===== src/rtl/fire_expand_1_sched.sv =====
// Sequencing controller for the shared fire2/fire3 expand-1x1 MAC array.
// Walks every output pixel of fire2 then fire3, one ACC phase plus one CLR cycle per pixel.
module fire_expand_1_sched #(
  parameter int WOUT  = 64,
  parameter int CHIN  = 16,
  parameter int PIX_W = $clog2(WOUT*WOUT),
  parameter int CH_W  = $clog2(CHIN)
) (
  input  logic                  clk,
  input  logic                  rst,
  input  logic                  start,
  input  logic                  skip_fire2,
  input  logic                  ifm_valid,
  output logic                  fire2_expand_1_en,
  output logic                  fire3_expand_1_en,
  output logic [PIX_W+CH_W-1:0] ifm_addr,
  output logic [CH_W-1:0]       weight_rom_address,
  output logic                  mac_ce,
  output logic                  clr_pulse,
  output logic                  ofm_sample,
  output logic [PIX_W-1:0]      ofm_addr,
  output logic                  fire2_expand_1_end,
  output logic                  fire3_expand_1_end,
  output logic                  busy
);

  localparam int AW = PIX_W + CH_W;
  localparam logic [PIX_W-1:0] PIX_LAST = PIX_W'(WOUT*WOUT-1);
  localparam logic [CH_W-1:0]  CH_LAST  = CH_W'(CHIN-1);

  typedef enum logic [2:0] {
    S_IDLE = 3'd0,
    S_RUN2 = 3'd1,
    S_SW   = 3'd2,
    S_RUN3 = 3'd3,
    S_DONE = 3'd4
  } state_t;

  state_t             state_q, state_d;
  logic               clr_q, clr_d;
  logic [CH_W-1:0]    ch_q, ch_d;
  logic [PIX_W-1:0]   pix_q, pix_d;
  logic               end2_q, end2_d;
  logic               end3_q, end3_d;
  logic               run_s;

  // State and counter registers
  always_ff @(posedge clk) begin
    if (rst) begin
      state_q <= S_IDLE;
      clr_q   <= 1'b0;
      ch_q    <= '0;
      pix_q   <= '0;
      end2_q  <= 1'b0;
      end3_q  <= 1'b0;
    end else begin
      state_q <= state_d;
      clr_q   <= clr_d;
      ch_q    <= ch_d;
      pix_q   <= pix_d;
      end2_q  <= end2_d;
      end3_q  <= end3_d;
    end
  end

  // Next-state: ACC advances ch on accepted words; the last channel leaves ch at 0 for CLR
  always_comb begin
    state_d = state_q;
    clr_d   = clr_q;
    ch_d    = ch_q;
    pix_d   = pix_q;
    end2_d  = end2_q;
    end3_d  = end3_q;
    case (state_q)
      S_IDLE, S_DONE: begin
        if (start) begin
          state_d = skip_fire2 ? S_RUN3 : S_RUN2;
          clr_d   = 1'b0;
          ch_d    = '0;
          pix_d   = '0;
          end2_d  = 1'b0;
          end3_d  = 1'b0;
        end else begin
          state_d = state_q;
        end
      end
      S_RUN2, S_RUN3: begin
        if (clr_q) begin
          clr_d = 1'b0;
          ch_d  = '0;
          if (pix_q == PIX_LAST) begin
            if (state_q == S_RUN2) begin
              state_d = S_SW;
              end2_d  = 1'b1;
            end else begin
              state_d = S_DONE;
              end3_d  = 1'b1;
            end
          end else begin
            pix_d = pix_q + PIX_W'(1);
          end
        end else if (ifm_valid) begin
          if (ch_q == CH_LAST) begin
            ch_d  = '0;
            clr_d = 1'b1;
          end else begin
            ch_d = ch_q + CH_W'(1);
          end
        end else begin
          ch_d = ch_q;
        end
      end
      S_SW: begin
        state_d = S_RUN3;
        clr_d   = 1'b0;
        ch_d    = '0;
        pix_d   = '0;
      end
      default: begin
        state_d = S_IDLE;
        clr_d   = 1'b0;
        ch_d    = '0;
        pix_d   = '0;
        end2_d  = 1'b0;
        end3_d  = 1'b0;
      end
    endcase
  end

  // Datapath control decoded from state, phase and counters
  always_comb begin
    run_s              = (state_q == S_RUN2) || (state_q == S_RUN3);
    fire2_expand_1_en  = (state_q == S_RUN2);
    fire3_expand_1_en  = (state_q == S_RUN3);
    busy               = run_s || (state_q == S_SW);
    ifm_addr           = AW'(pix_q) * AW'(CHIN) + AW'(ch_q);
    weight_rom_address = ch_q;
    mac_ce             = run_s && !clr_q && ifm_valid;
    clr_pulse          = run_s && clr_q;
    ofm_sample         = run_s && clr_q;
    ofm_addr           = pix_q;
    fire2_expand_1_end = end2_q;
    fire3_expand_1_end = end3_q;
  end

endmodule


===== config.mk =====
export PLATFORM = asap7
export DESIGN_NAME = fire_expand_1_sched
export DESIGN_NICKNAME = d
export VERILOG_FILES = /design/src/rtl/fire_expand_1_sched.sv
export SDC_FILE = /design/constraint.sdc
export NUM_CORES = 1
export LEC_CHECK = 0
export BUFFER_PORTS_ARGS = -buffer_cell BUFx2_ASAP7_75t_R
export CORE_ASPECT_RATIO = 1.1
export CORE_MARGIN = 0.75
export CORE_UTILIZATION = 55
export CORNER = BC
export CTS_CLUSTER_DIAMETER = 10
export DETAILED_ROUTE_END_ITERATION = 10
export PLACE_DENSITY_LB_ADDON = 0.08
export SYNTH_ARGS = -nofsm -noshare
export SYNTH_HDL_FRONTEND = slang
export SYNTH_SLANG_ARGS = --single-unit

===== constraint.sdc =====
# times in ps, capacitances in fF
create_clock -name clk -period 530 [get_ports clk]
set_clock_uncertainty 5 [all_clocks]
set_input_delay 106 -clock clk [delete_from_list [all_inputs] [get_ports clk]]
set_output_delay 106 -clock clk [all_outputs]
set_load 3 [all_outputs]

Word-level counts from Yosys, hierarchy flattened

Cells that the tools add are included.

Add/sub/neg operators: 3
Eq/ne operators: 13
Muxes and demuxes: 28
Bitwise gates (word level): 1
Reductions and logical operators: 14

Operators by type and width:

| cell                    | count |
|---|---|
| $mux W12                | 3 |
| $pmux W12 S2            | 1 |
| $add A16 B4 Y16         | 1 |
| $mux W4                 | 4 |
| $add A12 B1 Y12 const B | 1 |
| $eq A12 B12 Y1 const B  | 1 |
| $mux W3                 | 4 |
| $ne A2 B2 Y1 const B    | 6 |
| $mux W1                 | 10 |
| $reduce_and A5 Y1       | 2 |
| $pmux W3 S3             | 1 |
| $pmux W4 S2             | 1 |
| $eq A3 B2 Y1 const B    | 2 |
| $pmux W1 S3             | 2 |
| $reduce_and A3 Y1       | 2 |
| $add A4 B1 Y4 const B   | 1 |
| $eq A4 B4 Y1 const B    | 1 |
| $reduce_or A2 Y1        | 2 |
| $eq A3 B1 Y1 const B    | 1 |
| $eq A3 B3 Y1 const B    | 1 |
| $logic_and A1 B1 Y1     | 3 |
| $logic_not A3 Y1        | 1 |
| $ne A3 B3 Y1 const B    | 1 |
| $logic_or A1 B1 Y1      | 2 |
| other kinds (5)         | 5 |

Flip-flop bits (word level): 22
Input bits: 5
Output and inout bits: 40
Word-level logic and storage cells: 65

Depth between registers and ports, before layout

Depth after elaboration: 5
Mapped depth: 7
Depth with buffers taken out: 5

Least setup slack after synthesis

Ideal clock, no wire load.

Path kind: register -> output
Start: register state_q[0]
End: output ofm_sample
Arrival: 137.5 ps
Required time: 419.0 ps
Path slack: 281.5 ps
Stages on the path, launching flop included: 6
Buffers on the path: 3
Cell sequence: DFFHQNx1 BUFx3 INVx1 AND3x1 BUFx2 BUFx2

Cells in the longest elaborated chain, start to end: 3
Elaborated cells between the ends (all ways): 4
Classes of those cells: 2 x eq/ne; 2 x reduce/logical

Ends and longest elaborated chain:

| item                                                | line | source |
|---|---|---|
| from (decl)                                         | 39   | `state_t state_q, state_d;` |
| from (signal assigned)                              | 57   | `state_q <= state_d;` |
| $eq A3 B1 Y1 / $eq A3 B2 Y1 (equally long branches) | 132  | `run_s = (state_q == S_RUN2) \|\| (state_q == S_RUN3);` |
| $logic_or A1 B1 Y1 (*)                              | 132  |  |
| $logic_and A1 B1 Y1 (*)                             | n/a  |  |
| to (decl)                                           | 20   | `output logic ofm_sample,` |

Every way passes the cells marked *; elsewhere a longest branch is shown, timed or not.

Worst setup path after layout

Start: register state_q[0]
End: output clr_pulse

Cells in the longest elaborated chain, start to end: 3
Elaborated cells between the ends (all ways): 4
Classes of those cells: 2 x eq/ne; 2 x reduce/logical

Ends and longest elaborated chain:

| item                                                | line | source |
|---|---|---|
| $eq A3 B1 Y1 / $eq A3 B2 Y1 (equally long branches) | 132  |  |
| $logic_or A1 B1 Y1 (*)                              | 132  |  |
| $logic_and A1 B1 Y1 (*)                             | 139  | `clr_pulse = run_s && clr_q;` |
| to (decl)                                           | 19   | `output logic clr_pulse,` |

Marked as above.

==> impl_metrics.ini <==
[setup_path]
r2r-start = ofm_addr[0]
arrival_ps = 196
critical_path_buf_inv_count = 2
worst_setup_path_end_kind = primary output
cp_cell_sequence = INVx1, AND3x1, BUFx2
cp.required_ps = 419
critPathLaunchType = register
crit_family = flip-flops
crit_slowest_cell = DFFHQNx1
max_stage_delay_ps = 59
critPathMaxFanout = 8
path_class = reg2out
crit_path_start = state_q[0]

[power]
p_per_area_mw_per_mm2 = 6790
ir_worst_vdd_mv = 3.76
swShare_pct = 35.5
power_frac_seq_pct = 47.5
p_clk_share_pct = 21.2
leakagePower_uw = 0.0144
pwr-share-comb_pct = 31.3
internal-power_uw = 98.6
p_switching_uw = 54.2

[global_route]
grt_max_degree = 14
grt_pass1_wl_um = 608
grt_use_total_pct = 8.54
grt_overflow = 0
grt_pass1_vias = 1477

[synth]
async_flop_share_pct = 0
synth.distinct_cells = 27
synth_top_area_cell = DFFHQNx1
ys_seq_area_share_pct = 33.1
synthesis.area_um2 = 19.4
synth_flop_cell = DFFHQNx1
yosysMostFrequentCell = INVx1
ys_ff_latch = 22
syn-instance-count = 171
yosys.area.top_type_share_pct = 33.1
yosys-top-cells-count = INVx1, BUFx2, DFFHQNx1, OA21x2, OR3x1
syn-num-nets = 176
synth_area_leaders = DFFHQNx1, BUFx2, OA21x2
synth.avg_cell_area_um2 = 0.113
yosysWarnings = 1

[clock_network]
cts_made_buffers = 3
path_clk_slew_ps = 28
cts.repair.resized = 0
cts-htree-levels = 1
postCtsSetupBuffers = 0
clock_path_buffers = 2
tritoncts = done
clkSinkCount = 22
clock-root-buffer = BUFx2
clk_latency_ps = 36
cts_hold_buf = 0

[placed_design]
port_buffers = 44
gp_congestion = 0.515
dp_hpwl_um = 289
placed_cell_area_um2 = 22.2

[floorplanning]
rows = 22
initial_core_util_pct = 58.0
die_w_um = 7.16
num_io_pins = 45
die_y_um = 7.72
die_area_um2 = 55.3
core_area_um2 = 33.4

[drt]
wl_per_cell_um = 1.52
vias = 1553
ant_nets = 0
drc = 0
wl_m2_um = 126
wl_m4_um = 34
initialDrtViolationCount = 27
viasPerCell = 6.47
first_pass_iters = 2
wl_um = 364
m3RoutedLength_um = 188

[outcome]
status = finished, final reports clean

[finish]
finalInstanceArea_um2 = 22.5
drive_above_1_share_pct = 43.9
diodes = 0
nets = 202
area_growth_pct = 16.2

[min_path]
hp-start = ofm_addr[2]
hold_path.class = reg2reg

[sta]
rsz0062_at_grt = false
slew_violations = 0
finalSetupViolations = 0
hold_violations = 0
min_period_over_period_pct = 58.0
max_freq_mhz = 3250
post-route-min-period_ps = 307
worst-slew-pin-transition_ps = 72.2
tns_ps = 0
slew_headroom_pct = 77.5

[run]
maxCapViolCount = 0
## worst paths after layout
check	endpoint	slack, ps	cells after the start
worst min-delay path	ofm_addr[2]	36	1
worst min register to register	ofm_addr[2]	36	1
worst max register to register	ofm_addr[7]	306	5
worst max-delay path	clr_pulse	223	3
## cell usage in the layout (no fill, tap or decap), drive strengths merged, types with 8 or more instances in the layout
cell type,synthesis,final
BUF,23,48
OR4,8,8
DFFHQN,22,22
NAND2,8,8
OR3,11,11
INV,28,28
OA21,13,13
## metal layers
| metal | vias to the layer above | global-route usage, % | part of all wire (%) |
|---|---|---|---|
| M6 | 0 | 0 | 0 |
| M2 | 822 | 16.4 | 35 |
| M4 | 24 | 2.93 | 9.3 |
| M5 | 0 | 3.16 | 4.1 |
| M3 | 95 | 18.7 | 52 |
| M1 | 612 | - | - |
| M7 | - | 0 | 0 |
## metrics by stage
step | util [%] | power (uW) | cells | hold slack (ps) | setup slack [ps]
after floorplan | - | 117 | 171 | 33.3 | 282
after global placement | 66.4 | 123 | 236 | 34.7 | 263
after detailed placement | 66.4 | 123 | 236 | 35.2 | 263
after CTS | 67.4 | 153 | 240 | 36.1 | 223
after global routing | 67.4 | 157 | 240 | 37.1 | 215
final | 67.4 | 153 | 240 | 36.2 | 223
## worst reg2reg max path, stage by stage, from the launching register on
cell	delay, ps
DFFHQNx1	52
OR3x2	36
OR4x2	43
OAI21x1	36
NAND2x2	26
AOI22x1	17
## cells by family (layout without fill, tap and decap cells)
family | Yosys count | count (layout) | synth area share (%)
compound gates | 44 | 44 | 25.2
xor+xnor | 1 | 1 | 0.828
buf+inv | 51 | 76 | 15.1
flops | 22 | 22 | 33.1
simple gates | 53 | 53 | 25.8
## cell type report
cell class | count | area, um^2
flip-flops and latches | 22 | 6.42
inverters | 28 | 1.22
fillers | 190 | 10.9
clock buffers | 4 | 0.335
well taps | 44 | 1.28
repair buffers | 44 | 3.21
multi-input cells | 98 | 10.0
## flip-flops by register name, summed over array words and instances (netlist names)
name / cells
fire3_expand_1_end: 1
state_q: 3
weight_rom_address: 4
clr_q: 1
ofm_addr: 12
fire2_expand_1_end: 1
## power by group through the flow
stage	clock network [uW]	registers (uW)	logic, uW
after floorplan	0	70.2	46.7
after global placement	0	75.1	47.6
after detailed placement	0	75.2	47.7
after CTS	32.4	72.6	47.9
after global routing	33.8	73.1	50.3
final	32.4	72.6	47.8
No activity file was read; power rests on OpenSTA's default activity.
